This run uses the IHP SG13G2 PDK with a modified .lib file. The gates' delay, capacitance and power values were changed, so the results differ from those of the original IHP SG13G2. The other PDK files (.lef, .gds, wire RC) are unchanged.

File: config.mk
export PLATFORM = ihp-sg13g2
export DESIGN_NAME = dpram_port_scheduler
export DESIGN_NICKNAME = d
export VERILOG_FILES = /design/src/rtl/dpram_sched_pkg.sv /design/src/rtl/dpram_rr_pick.sv /design/src/rtl/dpram_port_scheduler.sv
export SDC_FILE = /design/constraint.sdc
export NUM_CORES = 1
export LEC_CHECK = 0
export BUFFER_PORTS_ARGS = -buffer_cell sg13g2_buf_4
export CAP_MARGIN = 20
export CORE_MARGIN = 24
export CORE_UTILIZATION = 55
export CTS_CLUSTER_DIAMETER = 60
export DETAILED_ROUTE_END_ITERATION = 12
export GPL_TIMING_DRIVEN = 0
export LIB_FILES = /design/modified/sg13g2_stdcell_typ_1p20V_25C.lib
export PLACE_DENSITY = 0.91
export SLEW_MARGIN = 30
export SYNTH_ARGS = -nofsm -noshare
export SYNTH_HDL_FRONTEND = slang
export SYNTH_SLANG_ARGS = --single-unit
File: constraint.sdc
create_clock -name clk -period 5.5 [get_ports clk]
set_input_delay 0.275 -clock clk [delete_from_list [all_inputs] [get_ports clk]]
set_output_delay 0.275 -clock clk [all_outputs]
set_load 0.01 [all_outputs]
File: src/rtl/dpram_sched_pkg.sv
// dpram_sched_pkg: shared types and constants for the dual-port RAM port scheduler
package dpram_sched_pkg;
  localparam int MAX_ID_W = 3;
  localparam logic PORT1 = 1'b0;
  localparam logic PORT2 = 1'b1;
  typedef struct packed {
    logic                valid;
    logic [MAX_ID_W-1:0] id;
    logic                port;
  } rsp_pipe_t;
  function automatic int id_w(input int n);
    return n > 1 ? $clog2(n) : 1;
  endfunction
endpackage

File: src/rtl/dpram_rr_pick.sv
// dpram_rr_pick: find-first-set over req & ~excl, scanning from ptr with wrap at N-1
module dpram_rr_pick #(
  parameter int N  = 4,
  parameter int IW = 2
) (
  input  logic [N-1:0]  req,
  input  logic [N-1:0]  excl,
  input  logic [IW-1:0] ptr,
  output logic          found,
  output logic [IW-1:0] idx
);
  // Rotating scan; explicit wrap so non-power-of-two N works
  always_comb begin
    int j;
    found = 1'b0;
    idx = '0;
    for (int k = 0; k < N; k++) begin
      j = int'(ptr) + k;
      j = j >= N ? j - N : j;
      if (!found && req[j] && !excl[j]) begin
        found = 1'b1;
        idx = IW'(j);
      end
    end
  end
endmodule

File: src/rtl/dpram_port_scheduler.sv
// dpram_port_scheduler: round-robin sharing of a dual-port RAM among NREQ requesters (optional stats: DPRAM_SCHED_STATS_EN)
module dpram_port_scheduler
  import dpram_sched_pkg::*;
#(
  parameter int NREQ   = 4,
  parameter int DW     = 8,
  parameter int AW     = 6,
  parameter int RD_LAT = 1
) (
  input  logic               clk,
  input  logic               rst,
  input  logic [NREQ-1:0]    req_valid,
  input  logic [NREQ-1:0]    req_wr,
  input  logic [NREQ*AW-1:0] req_addr,
  input  logic [NREQ*DW-1:0] req_data,
  output logic [NREQ-1:0]    req_ready,
  output logic [NREQ-1:0]    rsp_valid,
  output logic [NREQ*DW-1:0] rsp_data,
  output logic [DW-1:0]      ram_data_p1,
  output logic [DW-1:0]      ram_data_p2,
  output logic [AW-1:0]      ram_addr_p1,
  output logic [AW-1:0]      ram_addr_p2,
  output logic               ram_wr_p1,
  output logic               ram_wr_p2,
`ifdef DPRAM_SCHED_STATS_EN
  output logic [15:0]        stat_grants,
  output logic [15:0]        stat_conflicts,
`endif
  input  logic [DW-1:0]      ram_out_p1,
  input  logic [DW-1:0]      ram_out_p2
);
  localparam int IW = id_w(NREQ);
  logic [NREQ-1:0]    vld, a_oh, b_oh, haz, rsp_v_nxt;
  logic [IW-1:0]      rr_ptr, a_idx, b_idx, b_ptr, last_idx, nxt_ptr;
  logic               a_ok, b_ok, wr_a, wr_b, conflict;
  logic [AW-1:0]      addr_a, addr_b;
  logic [NREQ*DW-1:0] rsp_d_nxt;
  rsp_pipe_t [1:0]    push;
  rsp_pipe_t [1:0]    pipe [RD_LAT];
  assign vld = rst ? '0 : req_valid;
  assign addr_a = req_addr[a_idx*AW +: AW];
  assign addr_b = req_addr[b_idx*AW +: AW];
  assign wr_a = req_wr[a_idx];
  assign wr_b = req_wr[b_idx];
  assign b_ptr = a_idx == IW'(NREQ-1) ? '0 : a_idx + 1'b1;
  assign last_idx = b_ok ? b_idx : a_idx;
  assign nxt_ptr = last_idx == IW'(NREQ-1) ? '0 : last_idx + 1'b1;
  dpram_rr_pick #(.N(NREQ), .IW(IW)) u_pick_a (
    .req(vld), .excl('0), .ptr(rr_ptr), .found(a_ok), .idx(a_idx)
  );
  dpram_rr_pick #(.N(NREQ), .IW(IW)) u_pick_b (
    .req(vld), .excl(a_oh | haz), .ptr(b_ptr), .found(b_ok), .idx(b_idx)
  );
  // Grant one-hots and same-address-with-write hazards against pick A
  always_comb begin
    for (int i = 0; i < NREQ; i++) begin
      a_oh[i] = a_ok && a_idx == IW'(i);
      b_oh[i] = b_ok && b_idx == IW'(i);
      haz[i] = req_addr[i*AW +: AW] == addr_a && (req_wr[i] || wr_a);
    end
  end
  assign conflict = |(vld & haz & ~a_oh);
  assign req_ready = a_oh | b_oh;
  assign ram_addr_p1 = a_ok ? addr_a : '0;
  assign ram_data_p1 = a_ok ? req_data[a_idx*DW +: DW] : '0;
  assign ram_wr_p1 = a_ok && wr_a;
  assign ram_addr_p2 = b_ok ? addr_b : '0;
  assign ram_data_p2 = b_ok ? req_data[b_idx*DW +: DW] : '0;
  assign ram_wr_p2 = b_ok && wr_b;
  assign push[0] = '{valid: a_ok && !wr_a, id: MAX_ID_W'(a_idx), port: PORT1};
  assign push[1] = '{valid: b_ok && !wr_b, id: MAX_ID_W'(b_idx), port: PORT2};
  // Route RAM read data of exiting pipe entries to their requesters
  always_comb begin
    rsp_v_nxt = '0;
    rsp_d_nxt = rsp_data;
    for (int l = 0; l < 2; l++)
      for (int i = 0; i < NREQ; i++)
        if (pipe[RD_LAT-1][l].valid && pipe[RD_LAT-1][l].id == MAX_ID_W'(i)) begin
          rsp_v_nxt[i] = 1'b1;
          rsp_d_nxt[i*DW +: DW] = pipe[RD_LAT-1][l].port == PORT2 ? ram_out_p2 : ram_out_p1;
        end
  end
  // Round-robin pointer, read-tracking pipe and registered responses
  always_ff @(posedge clk or posedge rst) begin
    if (rst) begin
      rr_ptr <= '0;
      pipe <= '{default: '0};
      rsp_valid <= '0;
      rsp_data <= '0;
    end else begin
      if (a_ok) rr_ptr <= nxt_ptr;
      pipe[0] <= push;
      for (int k = 1; k < RD_LAT; k++) pipe[k] <= pipe[k-1];
      rsp_valid <= rsp_v_nxt;
      rsp_data <= rsp_d_nxt;
    end
  end
`ifdef DPRAM_SCHED_STATS_EN
  logic [16:0] grant_sum;
  assign grant_sum = {1'b0, stat_grants} + 17'(a_ok) + 17'(b_ok);
  // Saturating grant and hazard-conflict counters
  always_ff @(posedge clk or posedge rst) begin
    if (rst) begin
      stat_grants <= '0;
      stat_conflicts <= '0;
    end else begin
      stat_grants <= grant_sum[16] ? 16'hFFFF : grant_sum[15:0];
      if (conflict && stat_conflicts != 16'hFFFF) stat_conflicts <= stat_conflicts + 1'b1;
    end
  end
`endif
endmodule

File: ihp-sg13g2_excerpts/config.mk
# Excerpt of ihp-sg13g2/config.mk
# The design's config.mk overrides what is set with ?=.
export DONT_USE_CELLS += \
sg13g2_lgcp_1 \
sg13g2_sighold \
sg13g2_slgcp_1 \
sg13g2_dfrbp_2
export CORE_MARGIN ?= 17.5
export PLACE_DENSITY ?= 0.65
export MIN_ROUTING_LAYER    ?= Metal2
export MAX_ROUTING_LAYER    ?= Metal5
File: ihp-sg13g2_excerpts/tech.lef
# Excerpt of ihp-sg13g2/lef/sg13g2_tech.lef
LAYER Metal1
  TYPE ROUTING ;
  DIRECTION HORIZONTAL ;
  PITCH 0.42 ;
  WIDTH 0.16 ;
END Metal1
LAYER Metal2
  TYPE ROUTING ;
  DIRECTION VERTICAL ;
  PITCH 0.48 ;
  WIDTH 0.20 ;
END Metal2
LAYER Metal3
  TYPE ROUTING ;
  DIRECTION HORIZONTAL ;
  PITCH 0.42 ;
  WIDTH 0.20 ;
END Metal3
LAYER Metal4
  TYPE ROUTING ;
  DIRECTION VERTICAL ;
  PITCH 0.48 ;
  WIDTH 0.20 ;
END Metal4
LAYER Metal5
  TYPE ROUTING ;
  DIRECTION HORIZONTAL ;
  PITCH 0.42 ;
  WIDTH 0.20 ;
END Metal5
# Excerpt of ihp-sg13g2/lef/sg13g2_stdcell.lef
SITE CoreSite
  CLASS CORE ;
  SIZE 0.48 BY 3.78 ;
END CoreSite
File: ihp-sg13g2_excerpts/setRC.tcl
# Excerpt of ihp-sg13g2/setRC.tcl
# Resistance in kohm and capacitance in pF, per um of wire. Final timing uses extracted values instead.
set_layer_rc -layer Metal2 -resistance 2.53519E-03 -capacitance 1.69121E-04
set_layer_rc -layer Metal3 -resistance 1.54329E-03 -capacitance 1.82832E-04
set_layer_rc -layer Metal4 -resistance 6.31424E-04 -capacitance 1.66454E-04
set_layer_rc -layer Metal5 -resistance 6.84051E-04 -capacitance 8.57431E-05
set_wire_rc -signal -resistance 2.07259E-03 -capacitance 1.73072E-04
set_wire_rc -clock -resistance 2.48603E-03 -capacitance 1.44812E-04
File: ihp-sg13g2_excerpts/modified/cells.lib
/* Modified .lib (not the original IHP SG13G2 values) */
/* Excerpt of the modified library that the flow read. Cells: for some kinds of gate, the type with
   the most instances after synthesis of the first run. It also covers part of the worst setup path
   after synthesis of the first run. Some of that path's arcs have their delay table, with only the
   index points near the path's slews and loads. Where several tables fit an arc's edges, the
   slowest sets its delay; tables that set no delay on this path are left out. The other tables are
   samples, cut to their first index points. Everything else is left out. */
/* /design/modified/sg13g2_stdcell_typ_1p20V_25C.lib (modified) */
library (sg13g2_stdcell_typ_1p20V_25C) {
  delay_model : table_lookup;
  capacitive_load_unit (1,pf);
  leakage_power_unit : "1pW";
  time_unit : "1ns";
  voltage_unit : "1V";
  nom_voltage : 1.2;
  power_lut_template (POWER_7x7ds1) {
    variable_1 : input_transition_time;
    variable_2 : total_output_net_capacitance;
  }
  lu_table_template (TIMING_DELAY_7x7ds1) {
    variable_1 : input_net_transition;
    variable_2 : total_output_net_capacitance;
  }
  power_lut_template (passive_POWER_7x1ds1) {
    variable_1 : input_transition_time;
  }
  cell (sg13g2_a221oi_1) {
    area : 14.5152;
    cell_leakage_power : 208.37;
    pin (Y) {
      direction : "output";
      function : "!((A1*A2)+(B1*B2)+C1)";
      timing () {
        related_pin : "C1";
        timing_sense : negative_unate;
        timing_type : combinational;
        when : "(A1 * !A2 * !B1 * !B2)";
        cell_fall (TIMING_DELAY_7x7ds1) {
          index_1 ("0.0966, 0.174, 0.3294");
          index_2 ("0.001, 0.0234");
          values ( \
            "0.0733472, 0.179849", \
            "0.0932219, 0.23108", \
            "0.119177, 0.308361" \
          );
        }
      }
    }
    pin (A1) {
      direction : "input";
      capacitance : 0.00317421;
      rise_capacitance : 0.00314714;
      fall_capacitance : 0.00320128;
    }
    pin (A2) {
      direction : "input";
      capacitance : 0.00321264;
      rise_capacitance : 0.00326431;
      fall_capacitance : 0.00316098;
    }
    pin (B1) {
      direction : "input";
      capacitance : 0.00312925;
      rise_capacitance : 0.00312034;
      fall_capacitance : 0.00313815;
    }
    pin (B2) {
      direction : "input";
      capacitance : 0.00323203;
      rise_capacitance : 0.00330122;
      fall_capacitance : 0.00316286;
    }
    pin (C1) {
      direction : "input";
      capacitance : 0.00305581;
      rise_capacitance : 0.00313871;
      fall_capacitance : 0.00297292;
    }
  }
  cell (sg13g2_and3_1) {
    area : 12.7008;
    pin (X) {
      direction : "output";
      function : "(A*B*C)";
      timing () {
        related_pin : "A";
        timing_sense : positive_unate;
        timing_type : combinational;
        cell_fall (TIMING_DELAY_7x7ds1) {
          index_1 ("0.0966, 0.174, 0.3294");
          index_2 ("0.001, 0.0234");
          values ( \
            "0.119758, 0.193469", \
            "0.147801, 0.223608", \
            "0.186585, 0.267969" \
          );
        }
      }
    }
    pin (A) {
      direction : "input";
      capacitance : 0.00377822;
      rise_capacitance : 0.00376761;
      fall_capacitance : 0.00378882;
    }
    pin (B) {
      direction : "input";
      capacitance : 0.00374647;
      rise_capacitance : 0.00380923;
      fall_capacitance : 0.00368371;
    }
    pin (C) {
      direction : "input";
      capacitance : 0.0037585;
      rise_capacitance : 0.00383915;
      fall_capacitance : 0.00367784;
    }
  }
  cell (sg13g2_and4_1) {
    area : 14.5152;
    cell_leakage_power : 261.283;
    pin (X) {
      direction : "output";
      function : "(A*B*C*D)";
    }
    pin (A) {
      direction : "input";
      capacitance : 0.00353096;
      rise_capacitance : 0.00351104;
      fall_capacitance : 0.00355088;
    }
    pin (B) {
      direction : "input";
      capacitance : 0.00371873;
      rise_capacitance : 0.00377009;
      fall_capacitance : 0.00366735;
    }
    pin (C) {
      direction : "input";
      capacitance : 0.00371187;
      rise_capacitance : 0.00377711;
      fall_capacitance : 0.00364664;
    }
    pin (D) {
      direction : "input";
      capacitance : 0.00372373;
      rise_capacitance : 0.00380303;
      fall_capacitance : 0.00364442;
    }
  }
  cell (sg13g2_buf_1) {
    area : 7.2576;
    cell_leakage_power : 147.825;
    pin (X) {
      direction : "output";
      function : "A";
    }
    pin (A) {
      direction : "input";
      capacitance : 0.00262553;
      rise_capacitance : 0.00265957;
      fall_capacitance : 0.0025915;
    }
  }
  cell (sg13g2_buf_2) {
    area : 9.072;
    pin (X) {
      direction : "output";
      function : "A";
      timing () {
        related_pin : "A";
        timing_sense : positive_unate;
        timing_type : combinational;
        cell_fall (TIMING_DELAY_7x7ds1) {
          index_1 ("0.0186, 0.0966, 0.174");
          index_2 ("0.001, 0.0468");
          values ( \
            "0.0988973, 0.19856", \
            "0.157672, 0.259441", \
            "0.196315, 0.301169" \
          );
        }
      }
    }
    pin (A) {
      direction : "input";
      capacitance : 0.00303834;
      rise_capacitance : 0.00308908;
      fall_capacitance : 0.0029876;
    }
  }
  cell (sg13g2_dfrbpq_1) {
    area : 48.9888;
    cell_leakage_power : 801.51;
    pin (Q) {
      direction : "output";
      function : "IQ";
      timing () {
        related_pin : "CLK";
        timing_sense : non_unate;
        timing_type : rising_edge;
        cell_rise (TIMING_DELAY_7x7ds1) {
          index_1 ("0.0186, 0.0966, 0.174");
          index_2 ("0.001, 0.0234");
          values ( \
            "0.207895, 0.294669", \
            "0.257864, 0.345404", \
            "0.292004, 0.379383" \
          );
        }
      }
    }
    pin (CLK) {
      direction : "input";
      capacitance : 0.00307434;
      rise_capacitance : 0.00329598;
      fall_capacitance : 0.00281577;
      internal_power () {
        rise_power (passive_POWER_7x1ds1) {
          index_1 ("0.0186, 0.0966");
          values ( \
            "0.00718042, 0.00692933" \
          );
        }
      }
    }
    pin (D) {
      direction : "input";
      capacitance : 0.00157578;
      rise_capacitance : 0.00156458;
      fall_capacitance : 0.00158699;
    }
    pin (RESET_B) {
      direction : "input";
      capacitance : 0.00564619;
      rise_capacitance : 0.00565721;
      fall_capacitance : 0.005637;
    }
    ff (IQ,IQN) {
      clear : "RESET_B'";
      clocked_on : "CLK";
      next_state : "D";
    }
  }
  cell (sg13g2_inv_1) {
    area : 5.4432;
    cell_leakage_power : 75.6038;
    pin (Y) {
      direction : "output";
      function : "!(A)";
      timing () {
        related_pin : "A";
        timing_sense : negative_unate;
        timing_type : combinational;
        cell_rise (TIMING_DELAY_7x7ds1) {
          index_1 ("0.0966, 0.174");
          index_2 ("0.18, 0.3");
          values ( \
            "0.958032, 1.52016", \
            "1.02836, 1.59225" \
          );
        }
      }
    }
    pin (A) {
      direction : "input";
      capacitance : 0.00441587;
      rise_capacitance : 0.00449557;
      fall_capacitance : 0.00433619;
    }
  }
  cell (sg13g2_mux2_1) {
    area : 18.144;
    cell_leakage_power : 566.58;
    pin (X) {
      direction : "output";
      function : "(!S*A0)+(S*A1)";
      timing () {
        related_pin : "S";
        timing_sense : negative_unate;
        timing_type : combinational;
        when : "(A0 * !A1)";
        cell_fall (TIMING_DELAY_7x7ds1) {
          index_1 ("0.174, 0.3294");
          index_2 ("0.001, 0.0234, 0.039");
          values ( \
            "0.231919, 0.310984, 0.354661", \
            "0.268538, 0.347716, 0.391273" \
          );
        }
      }
      internal_power () {
        related_pin : "S";
        rise_power (POWER_7x7ds1) {
          index_1 ("0.0186, 0.0966, 0.174");
          index_2 ("0.001, 0.0234");
          values ( \
            "0.00816909, 0.00851163", \
            "0.00808689, 0.00841206", \
            "0.00805881, 0.00832026" \
          );
        }
      }
    }
    pin (A0) {
      direction : "input";
      capacitance : 0.00319763;
      rise_capacitance : 0.00324646;
      fall_capacitance : 0.00314879;
    }
    pin (A1) {
      direction : "input";
      capacitance : 0.0033173;
      rise_capacitance : 0.00336594;
      fall_capacitance : 0.00326867;
    }
    pin (S) {
      direction : "input";
      capacitance : 0.00580786;
      rise_capacitance : 0.00586108;
      fall_capacitance : 0.00575463;
    }
  }
  cell (sg13g2_nand2_1) {
    area : 7.2576;
    cell_leakage_power : 184.428;
    pin (Y) {
      direction : "output";
      function : "!(A*B)";
    }
    pin (A) {
      direction : "input";
      capacitance : 0.00349198;
      rise_capacitance : 0.00354244;
      fall_capacitance : 0.00344151;
    }
    pin (B) {
      direction : "input";
      capacitance : 0.00360353;
      rise_capacitance : 0.0037462;
      fall_capacitance : 0.00346084;
    }
  }
  cell (sg13g2_nand3_1) {
    area : 9.072;
    pin (Y) {
      direction : "output";
      function : "!(A*B*C)";
      timing () {
        related_pin : "A";
        timing_sense : negative_unate;
        timing_type : combinational;
        cell_fall (TIMING_DELAY_7x7ds1) {
          index_1 ("0.6408, 1.263, 2.5074");
          index_2 ("0.001, 0.0234");
          values ( \
            "0.170426, 0.486044", \
            "0.227052, 0.643615", \
            "0.308382, 0.862349" \
          );
        }
      }
    }
    pin (A) {
      direction : "input";
      capacitance : 0.00348452;
      rise_capacitance : 0.00352805;
      fall_capacitance : 0.003441;
    }
    pin (B) {
      direction : "input";
      capacitance : 0.00364148;
      rise_capacitance : 0.00376904;
      fall_capacitance : 0.00351392;
    }
    pin (C) {
      direction : "input";
      capacitance : 0.0036048;
      rise_capacitance : 0.0037513;
      fall_capacitance : 0.00345829;
    }
  }
  cell (sg13g2_nor2_1) {
    area : 7.2576;
    cell_leakage_power : 208.967;
    pin (Y) {
      direction : "output";
      function : "!(A+B)";
      internal_power () {
        related_pin : "B";
        rise_power (POWER_7x7ds1) {
          index_1 ("0.0186, 0.0966");
          index_2 ("0.001, 0.0234");
          values ( \
            "0.00173909, 0.00206437", \
            "0.00167415, 0.00186717" \
          );
        }
      }
    }
    pin (A) {
      direction : "input";
      capacitance : 0.00471305;
      rise_capacitance : 0.00466888;
      fall_capacitance : 0.00475723;
    }
    pin (B) {
      direction : "input";
      capacitance : 0.00452454;
      rise_capacitance : 0.00463879;
      fall_capacitance : 0.00441028;
    }
  }
  cell (sg13g2_nor4_2) {
    area : 21.7728;
    pin (Y) {
      direction : "output";
      function : "!(A+B+C+D)";
      timing () {
        related_pin : "A";
        timing_sense : negative_unate;
        timing_type : combinational;
        cell_rise (TIMING_DELAY_7x7ds1) {
          index_1 ("0.0186, 0.0966");
          index_2 ("0.001, 0.0468");
          values ( \
            "0.164582, 0.571449", \
            "0.202257, 0.609938" \
          );
        }
      }
    }
    pin (A) {
      direction : "input";
      capacitance : 0.00892626;
      rise_capacitance : 0.00882314;
      fall_capacitance : 0.00902937;
    }
    pin (B) {
      direction : "input";
      capacitance : 0.0088616;
      rise_capacitance : 0.00883471;
      fall_capacitance : 0.00888847;
    }
    pin (C) {
      direction : "input";
      capacitance : 0.00879169;
      rise_capacitance : 0.00883523;
      fall_capacitance : 0.00874815;
    }
    pin (D) {
      direction : "input";
      capacitance : 0.00857765;
      rise_capacitance : 0.00886395;
      fall_capacitance : 0.00829135;
    }
  }
  cell (sg13g2_o21ai_1) {
    area : 9.072;
    cell_leakage_power : 258.346;
    pin (Y) {
      direction : "output";
      function : "!((A1+A2)*B1)";
      timing () {
        related_pin : "A1";
        timing_sense : negative_unate;
        timing_type : combinational;
        cell_rise (TIMING_DELAY_7x7ds1) {
          index_1 ("0.0186, 0.0966");
          index_2 ("0.001, 0.0234, 0.039");
          values ( \
            "0.0761993, 0.254935, 0.377322", \
            "0.108697, 0.291876, 0.414586" \
          );
        }
      }
    }
    pin (A1) {
      direction : "input";
      capacitance : 0.00343898;
      rise_capacitance : 0.00353346;
      fall_capacitance : 0.0033445;
    }
    pin (A2) {
      direction : "input";
      capacitance : 0.00340741;
      rise_capacitance : 0.00359809;
      fall_capacitance : 0.00321673;
    }
    pin (B1) {
      direction : "input";
      capacitance : 0.00327382;
      rise_capacitance : 0.00336561;
      fall_capacitance : 0.00318203;
    }
  }
  cell (sg13g2_or2_1) {
    area : 9.072;
    cell_leakage_power : 207.96;
    pin (X) {
      direction : "output";
      function : "(A+B)";
      timing () {
        related_pin : "A";
        timing_sense : positive_unate;
        timing_type : combinational;
        cell_rise (TIMING_DELAY_7x7ds1) {
          index_1 ("0.0186, 0.0966, 0.174");
          index_2 ("0.001, 0.0234, 0.039");
          values ( \
            "0.0918777, 0.199416, 0.270212", \
            "0.152455, 0.260846, 0.331728", \
            "0.19152, 0.301328, 0.372144" \
          );
        }
      }
    }
    pin (A) {
      direction : "input";
      capacitance : 0.00254281;
      rise_capacitance : 0.00253308;
      fall_capacitance : 0.00255254;
    }
    pin (B) {
      direction : "input";
      capacitance : 0.00236603;
      rise_capacitance : 0.00241943;
      fall_capacitance : 0.00231263;
    }
  }
  cell (sg13g2_tiehi) {
    area : 7.2576;
    cell_leakage_power : 69.6793;
    pin (L_HI) {
      direction : "output";
      function : "1";
    }
  }
  cell (sg13g2_xnor2_1) {
    area : 14.5152;
    cell_leakage_power : 296.046;
    pin (Y) {
      direction : "output";
      function : "!(A^B)";
      timing () {
        related_pin : "A";
        timing_sense : non_unate;
        timing_type : combinational;
        cell_rise (TIMING_DELAY_7x7ds1) {
          index_1 ("0.0186, 0.0966, 0.174");
          index_2 ("0.001, 0.0234, 0.039");
          values ( \
            "0.0636434, 0.218106, 0.323326", \
            "0.0958672, 0.255742, 0.361388", \
            "0.115885, 0.288249, 0.394808" \
          );
        }
      }
    }
    pin (A) {
      direction : "input";
      capacitance : 0.0084889;
      rise_capacitance : 0.00853902;
      fall_capacitance : 0.00843879;
    }
    pin (B) {
      direction : "input";
      capacitance : 0.00768335;
      rise_capacitance : 0.00771551;
      fall_capacitance : 0.00765119;
    }
  }
}
(results with the modified .lib)
[Use of the excerpt's cells after synthesis of the first run]
Instances and area
  nor2_1: count 74, area of all instances 537.1 µm²
  inv_1: count 56, area of all instances 304.8 µm²
  o21ai_1: count 48, area of all instances 435.5 µm²
  dfrbpq_1: count 45, area of all instances 2204.5 µm²
  a221oi_1: count 37, area of all instances 537.1 µm²
  mux2_1: count 36, area of all instances 653.2 µm²
  buf_1: count 33, area of all instances 239.5 µm²
  nand2_1: count 31, area of all instances 225.0 µm²
  nand3_1: count 21, area of all instances 190.5 µm²
  xnor2_1: count 19, area of all instances 275.8 µm²
  buf_2: count 12, area of all instances 108.9 µm²
  and4_1: count 9, area of all instances 130.6 µm²
  and3_1: count 9, area of all instances 114.3 µm²
  or2_1: count 9, area of all instances 81.6 µm²
  nor4_2: count 2, area of all instances 43.5 µm²
  tiehi: count 1, area of all instances 7.3 µm²
  other types (22): count 155, area of all instances 1924.8 µm²
  total: count 597, area of all instances 8013.9 µm²

[Worst setup path after synthesis of the first run, arc by arc]
No wires, ideal clock.
Start of the path
  path type: input -> output
  arrival at the input port: 0.2750 ns
Arcs
  buf_2: pins A -> X, transitions fall -> fall, slew at the input 0.0000 ns, fanout 10, load capacitance 0.0348 pF, cell delay 0.1582 ns, output arrival 0.4332 ns
  inv_1: pins A -> Y, transitions fall -> rise, slew at the input 0.1043 ns, fanout 47, load capacitance 0.2615 pF, cell delay 1.3468 ns, output arrival 1.7799 ns
  nand3_1: pins A -> Y, transitions rise -> fall, slew at the input 1.7974 ns, fanout 2, load capacitance 0.0077 pF, cell delay 0.4049 ns, output arrival 2.1848 ns
  a221oi_1: pins C1 -> Y, transitions fall -> rise, slew at the input 0.3656 ns, fanout 2, load capacitance 0.0067 pF, cell delay 0.2895 ns, output arrival 2.4743 ns
  a221oi_1: pins C1 -> Y, transitions rise -> fall, slew at the input 0.2426 ns, fanout 1, load capacitance 0.0026 pF, cell delay 0.1161 ns, output arrival 2.5903 ns
  buf_1: pins A -> X, transitions fall -> fall, slew at the input 0.1039 ns, fanout 7, load capacitance 0.0228 pF, cell delay 0.2310 ns, output arrival 2.8214 ns
  and3_1: pins A -> X, transitions fall -> fall, slew at the input 0.1276 ns, fanout 2, load capacitance 0.0122 pF, cell delay 0.1684 ns, output arrival 2.9898 ns
  nor4_2: pins A -> Y, transitions fall -> rise, slew at the input 0.0642 ns, fanout 4, load capacitance 0.0119 pF, cell delay 0.2838 ns, output arrival 3.2736 ns
  buf_2: pins A -> X, transitions rise -> rise, slew at the input 0.2488 ns, fanout 10, load capacitance 0.0586 pF, cell delay 0.3658 ns, output arrival 3.6394 ns
  mux2_1: pins S -> X, transitions rise -> fall, slew at the input 0.2106 ns, fanout 1, load capacitance 0.0037 pF, cell delay 0.2501 ns, output arrival 3.8894 ns
  and2_1: pins B -> X, transitions fall -> fall, slew at the input 0.0441 ns, fanout 1, load capacitance 0.0028 pF, cell delay 0.0978 ns, output arrival 3.9872 ns
  a21o_1: pins B1 -> X, transitions fall -> fall, slew at the input 0.0331 ns, fanout 1, load capacitance 0.0100 pF, cell delay 0.1784 ns, output arrival 4.1656 ns
At the end point
  arrival time: 4.1656 ns
  required time: 5.2250 ns
  slack: 1.0594 ns

(results with the modified .lib)
==> results.sh, run 1 <==
export IMPL_outcome="complete, but fails checks"
export IMPL_violations="setup timing"
export IMPL_cts_buffer_depth=2
export IMPL_drt_wirelength_per_cell_um=34.1
export IMPL_syn_avg_cell_area_um2=13.4
export IMPL_port_buffer_count=142
export IMPL_design_power_total_mw=2.04
export IMPL_postPlaceCellArea_mm2=0.0103
export IMPL_drc=0
export IMPL_route_metal4_wl_mm=3.99
export IMPL_worstPathArrival_ps=5360
export IMPL_yosys_register_bits=45
export IMPL_grt_overflow=0
export IMPL_clk_insertion_delay_late_ps=420
export IMPL_yosysSeqAreaShare_pct=27.5
export IMPL_antenna_found_initial=0
export IMPL_antenna_left=0
export IMPL_grt_pass1_wl_mm=40.4
export IMPL_leakage_nw=415
export IMPL_nNetsFinal=941
export IMPL_htreeDepth=3
export IMPL_cp_top_family="compound AO/OA/AOI/OAI gates"
export IMPL_worstHoldStart="ram_out_p1[0]"
export IMPL_power_density_mw_per_mm2=179
export IMPL_synth_cell_types=38
export IMPL_start_util_pct=56.8
export IMPL_fin_cells=860
export IMPL_ir_worst_vdd_mv=2.26
export IMPL_cp_end_kind="primary output"
export IMPL_synth_fp_nets=679
export IMPL_maxSlewHeadroom_pct=73.2
export IMPL_critPathMaxFanout=8
export IMPL_hp_class="in -> reg"
export IMPL_num_vias=6025
export IMPL_final_common_cell="buf_4"
export IMPL_r2r_slack_ps=90
export IMPL_wl_metal2_mm=12.5
export IMPL_metal3_wirelength_mm=12.7
export IMPL_p_comb_share_pct=70.1
export IMPL_drt_pass1_iterations=5
export IMPL_cp_cell_sequence="buf_4 -> buf_4 -> buf_1 -> or2_1 -> o21ai_1 -> a21oi_1 -> nor4_1 -> or2_1 -> a221oi_1 -> a21oi_2 -> a22oi_1 -> buf_1 -> a221oi_1 -> nor4_2 -> buf_2 -> buf_8 -> mux2_1 -> nor2b_1 -> a21o_1 -> buf_8"
export IMPL_layout_common_cells="155 x buf_4, 127 x buf_1, 73 x nor2_1, 56 x inv_1, 48 x o21ai_1"
export IMPL_critPathKind="in -> out"
export IMPL_grt_pass1_vias=5454
export IMPL_pwr_share_seq_pct=24.0
export IMPL_setup_viol=14
export IMPL_slowest_stage="a21oi_1"
export IMPL_die_x_um=169
export IMPL_grt_usage_pct=12.6
export IMPL_synth_area_mux_share_pct=12.4
export IMPL_drtIter0Drc=694
export IMPL_reg2reg_from="rr_ptr[1]"
export IMPL_swShare_pct=49.0
export IMPL_core_mm2=0.0141
export IMPL_die_y_um=169
export IMPL_final_layout_size_suffix_gt1_share_pct=24.2
export IMPL_routed_wl_mm=29.3
export IMPL_clkPwrFrac_pct=5.9
export IMPL_clk_pin_slew_worst_paths_ps=80
export IMPL_cts_root_buf="buf_4"
export IMPL_fin_area_mm2=0.0114
export IMPL_setup_ws_ps=-136
export IMPL_numCtsBuffers=9
export IMPL_grt_start_max_net_pins=9
export IMPL_cp_depth=20
export IMPL_r2r_cells=27
export IMPL_worst_path_buf_inv=7
export IMPL_reg2reg_to="rr_ptr[1]"
export IMPL_viasPerCell=7.01
export IMPL_fin_crit_ps=5640
export IMPL_synth_area_top_cells="dfrbpq_1 28%, mux2_1 8.2%, a221oi_1 6.7%"
export IMPL_drv_fanout=0
export IMPL_whs_endpoint="rsp_data[8]"
export IMPL_io_pins=152
export IMPL_synthesis_area_mm2=0.00801
export IMPL_cts_tree="built"
export IMPL_p_int_mw=1.04
export IMPL_max_clock_freq_ghz=0.177
export IMPL_synth_compound_area_share_pct=17.5
export IMPL_syn_to_final_growth_pct=42.0
export IMPL_dieArea_mm2=0.0285
export IMPL_cp_required_ps=5220
export IMPL_dp_hpwl_mm=20.8
export IMPL_rsz0062_at_grt="true"
export IMPL_worst_pin_slew_ps=673
export IMPL_synth_comb_area_leader="simple AND/OR/NAND/NOR gates"
export IMPL_diodes=0
export IMPL_hold_slack_ps=184
export IMPL_syn_inst=597
export IMPL_post_place_cells=776
export IMPL_p_switching_mw=0.998
export IMPL_postLayoutCoreUtil_pct=80.6
export IMPL_synth_warning_count=1
export IMPL_cpPeakStageDelay_ps=560
export IMPL_gp_congestion=0.616
export IMPL_synth_xor_area_share_pct=5.07
export IMPL_yosys_area_top_type="dfrbpq_1"
export IMPL_period_share_pct=102
export IMPL_holdPathStages=3
export IMPL_rows=31
export IMPL_tap_cells=0
export IMPL_cts_sinks=45
export IMPL_drv_slew=0
export IMPL_finalHoldViolCount=0
export IMPL_fin_skew_ps=10.8
export IMPL_synth_simple_area_share_pct=27.4
export IMPL_cap_violations=0
export IMPL_cp_start_kind="input pin"
export IMPL_synth_top_area_share_pct=27.5
==> through the flow <==
stage	TNS (ps)	setup slack [ps]
2_1_floorplan	0	1060
3_3_place_gp	-307	-38.7
3_5_place_dp	-12030	-805
4_1_cts	0	19.5
5_1_grt	-3120	-283
6_report	-799	-136
==> cell families (layout without fill, tap and decap cells) <==
kind of cell / count (synthesis) / count (layout)
DFF: 45 / 45
and+or+nand+nor: 244 / 244
AOI/OAI and AO/OA: 124 / 124
other: 1 / 1
muxes: 45 / 45
buffers and inverters: 110 / 373
xor gates and xnor gates: 28 / 28
==> sequential cells by signal, indices dropped and copies added, names as in the netlist <==
signal	cells
rsp_valid	4
rsp_data	32
rr_ptr	2
pipe	7
==> layer usage <==
layer,vias up,share of wire [%],track usage (%)
Metal1,2648,-,-
Metal2,2731,43,30.6
Metal3,615,43,19.3
Metal4,31,14,1.75
Metal5,-,0.41,0
==> area by class of cell <==
type | count | area (µm²)
Buffer | 47 | 497
Clock buffer | 12 | 158
Fill cell | 504 | 2740
Inverter | 58 | 350
Multi-Input combinational cell | 441 | 5050
Sequential cell | 45 | 2210
Tie cell | 1 | 7.26
Timing Repair Buffer | 256 | 3110
==> worst max-delay path by stage <==
stage | from | end | slack [ps]
4_1_cts | rr_ptr[1] | ram_data_p2[0] | 20
3_3_place_gp | rst | req_ready[0] | -40
2_1_floorplan | rst | ram_data_p2[1] | 1060
3_5_place_dp | req_valid[0] | ram_wr_p2 | -800
6_report | req_valid[0] | ram_wr_p2 | -140
5_1_grt | req_valid[0] | ram_wr_p2 | -280
==> cell usage after synthesis (all sizes together) <==
master and n:
nor2 75, inv 58, buf 52, o21ai 48, dfrbpq 45, a221oi 37, mux2 36, nand2 32
nor2b 30, nand3 21, nor3 20, xnor2 19, a21o 16, a21oi 15, nand2b 10, and2 9
and3 9, and4 9, mux4 9, or2 9, xor2 9, a22oi 8, or3 6, nand4 5
nand3b 4, nor4 3, or4 2, tiehi 1
==> power by group through the flow <==
| stage | Clock, mW | Sequential, mW | Combinational [mW] |
|---|---|---|---|
| 2_1_floorplan | 0 | 0.496 | 0.697 |
| 3_3_place_gp | 0 | 0.483 | 1.15 |
| 3_5_place_dp | 0 | 0.488 | 1.22 |
| 4_1_cts | 0.121 | 0.483 | 1.27 |
| 5_1_grt | 0.133 | 0.499 | 1.52 |
| 6_report | 0.119 | 0.489 | 1.43 |
==> tightest hold or removal path, delay by kind of cell <==
family                 cells  cell delay [ps]
AOI/OAI and AO/OA          1               70
and+or+nand+nor            1              100
buffers and inverters      1              110
==> timing repair <==
action,4_1_cts,5_1_grt
setup endpoints to repair,20,20
pin swaps,9,16
setup buffers,50,38
resized for setup,28,34
hold buffers,0,0
No activity file was read; power rests on OpenSTA's default activity.
==> run 2, diff against run 1 <==
--- a/config.mk
+++ b/config.mk
@@ -14,6 +14,7 @@
 export GPL_TIMING_DRIVEN = 0
 export LIB_FILES = /design/modified/sg13g2_stdcell_typ_1p20V_25C.lib
 export PLACE_DENSITY = 0.91
+export RECOVER_POWER = 50
 export SLEW_MARGIN = 30
 export SYNTH_ARGS = -nofsm -noshare
 export SYNTH_HDL_FRONTEND = slang
(results with the modified .lib)
==> results.sh, run 2 (same netlist as run 1, synthesis figures left out) <==
export IMPL_numCtsBuffers=9
export IMPL_hp_class="in -> reg"
export IMPL_fin_skew_ps=10.6
export IMPL_cp_start_kind="input pin"
export IMPL_gp_congestion=0.616
export IMPL_worstPathArrival_ps=5370
export IMPL_grt_pass1_vias=5454
export IMPL_cp_required_ps=5220
export IMPL_p_int_mw=1.02
export IMPL_cp_end_kind="primary output"
export IMPL_grt_pass1_wl_mm=40.4
export IMPL_p_switching_mw=0.988
export IMPL_largest_reg_flops=32
export IMPL_cts_root_buf="buf_4"
export IMPL_ir_worst_vdd_mv=3.69
export IMPL_postLayoutCoreUtil_pct=80.0
export IMPL_drt_pass1_iterations=6
export IMPL_fin_area_mm2=0.0113
export IMPL_layout_common_cells="139 x buf_1, 119 x buf_4, 73 x nor2_1, 56 x inv_1, 48 x o21ai_1"
export IMPL_drv_slew=0
export IMPL_final_common_cell="buf_1"
export IMPL_multiInputGateArea_mm2=0.00505
export IMPL_leakage_nw=412
export IMPL_syn_to_final_growth_pct=41.0
export IMPL_design_power_total_mw=2.00
export IMPL_critPathKind="in -> out"
export IMPL_n_fill_cell=516
export IMPL_drt_wirelength_per_cell_um=34.1
export IMPL_metal4_usage_pct=1.75
export IMPL_reg_largest_list="rsp_data (32), pipe (7), rsp_valid (4)"
export IMPL_pwr_share_seq_pct=23.8
export IMPL_swShare_pct=49.3
export IMPL_violations="setup timing"
export IMPL_diodes=0
export IMPL_period_share_pct=103
export IMPL_grt_use_metal3_pct=19.3
export IMPL_port_buffer_count=142
export IMPL_regArea_mm2=0.00221
export IMPL_antenna_left=0
export IMPL_regMostFlops="rsp_data"
export IMPL_cp_cell_sequence="buf_4 -> buf_4 -> buf_1 -> or2_1 -> o21ai_1 -> a21oi_1 -> nor4_1 -> or2_1 -> a221oi_1 -> a21oi_2 -> a22oi_1 -> buf_1 -> a221oi_1 -> nor4_2 -> buf_2 -> buf_8 -> mux2_1 -> nor2b_1 -> a21o_1 -> buf_8"
export IMPL_cp_top_family="compound AO/OA/AOI/OAI gates"
export IMPL_cts_sinks=45
export IMPL_die_x_um=169
export IMPL_use_metal2_pct=30.6
export IMPL_max_clock_freq_ghz=0.177
export IMPL_worst_pin_slew_ps=681
export IMPL_drv_fanout=0
export IMPL_tns_ps=-840
export IMPL_io_pins=152
export IMPL_start_util_pct=56.8
export IMPL_antenna_found_initial=0
export IMPL_worst_path_buf_inv=7
export IMPL_grt_usage_pct=12.6
export IMPL_clkPwrFrac_pct=6.0
export IMPL_slowest_stage="a21oi_1"
export IMPL_postPlaceCellArea_mm2=0.0103
export IMPL_num_vias=6134
export IMPL_clk_insertion_delay_late_ps=420
export IMPL_final_layout_size_suffix_gt1_share_pct=19.9
export IMPL_busiest_layer="Metal2"
export IMPL_rsz0062_at_grt="true"
export IMPL_routed_wl_mm=29.3
export IMPL_power_density_mw_per_mm2=177
export IMPL_clk_pin_slew_worst_paths_ps=80
export IMPL_viasPerCell=7.13
export IMPL_drc=0
export IMPL_setup_viol=13
export IMPL_p_comb_share_pct=70.2
export IMPL_drtIter0Drc=637
export IMPL_finalHoldViolCount=0
export IMPL_outcome="complete, but fails checks"
export IMPL_setup_ws_ps=-144
export IMPL_tap_cells=0
export IMPL_dieArea_mm2=0.0285
export IMPL_nNetsFinal=941
export IMPL_route_metal4_wl_mm=4.27
export IMPL_core_mm2=0.0141
export IMPL_metal3_wirelength_mm=12.5
export IMPL_dp_hpwl_mm=20.8
export IMPL_rows=31
export IMPL_cts_tree="built"
export IMPL_grt_start_max_net_pins=9
export IMPL_critPathMaxFanout=8
export IMPL_fin_crit_ps=5640
export IMPL_maxSlewHeadroom_pct=72.9
export IMPL_htreeDepth=3
export IMPL_wl_metal2_mm=12.3
export IMPL_cts_buffer_depth=2
export IMPL_die_y_um=169
export IMPL_cpPeakStageDelay_ps=570
export IMPL_grt_overflow=0
export IMPL_cap_violations=0
==> run 2: changes by cell type in the layout (fill, tap and decap cells not counted) <==
| cell | delta |
|---|---|
| buf_4 | -36 |
| dlygate4sd2_1 | +25 |
| buf_1 | +12 |
| buf_2 | -1 |
==> run 2: path summary, 6_finish.rpt <==
kind                       depth (start not counted)     startpoint  slack (ps)      endpoint
max reg2reg                                       27      rr_ptr[1]          70     rr_ptr[1]
min reg2reg                                        2    rsp_data[5]         480   rsp_data[5]
min in group asynchronous                          6            rst        1430  rsp_data[31]
max in group asynchronous                          8            rst        2940  rsp_data[18]
min                                                3  ram_out_p1[0]         180   rsp_data[8]
max                                               20   req_valid[0]        -140     ram_wr_p2
==> run 2: timing repair <==
item	CTS	global route
pin swaps	9	16
setup buffers	50	38
setup endpoints to repair	20	20
gates cloned	0	0
resized for setup	28	34
hold buffers	0	0
==> run 2: final cells by class <==
cell class	count	share of cell area (%)
repair buffers	256	26.9
plain buffers	47	4.38
flip-flops and latches	45	19.5
multi-input cells	441	44.7
clock buffers	12	1.40
tie cells	1	0.0642
inverters	58	3.10
==> run 2: through the flow <==
stage / hold slack (ps) / worst slack [ps] / cells
after floorplan: 464 / 1060 / 597
after global placement: 450 / -38.7 / 739
after detailed placement: 452 / -805 / 776
after CTS: 160 / 19.5 / 836
after global routing: 143 / -283 / 860
final: 184 / -144 / 860
==> run 2: power by group through the flow <==
stage,Clock (mW),Combinational [mW],Sequential [mW]
finish,0.120,1.41,0.477
global route,0.133,1.49,0.488
CTS,0.121,1.27,0.483
detailed placement,0,1.22,0.488
global placement,0,1.15,0.483
floorplan,0,0.697,0.496
==> run 2: metal layers <==
layer   share of wire, %  vias up
Metal3                43      660
Metal4                15       48
Metal1                 -     2649
Metal2                42     2777
Metal5              0.89        -
==> run 2: worst register-to-register path, stage by stage, from the launching register on <==
cell and delay (ps):
dfrbpq_2 300, buf_8 150, buf_8 150, nor2_1 110, o21ai_1 140, a21oi_1 570, nor4_1 320, or2_1 330
a221oi_1 340, a21oi_2 240, a22oi_1 290, buf_1 230, buf_1 130, buf_1 120, buf_1 120, buf_1 120
buf_1 120, buf_1 110, buf_1 110, buf_1 120, buf_1 120, buf_1 140, buf_1 150, buf_1 150
buf_1 170, nand3_1 170, nand3_1 130, nand3_1 110
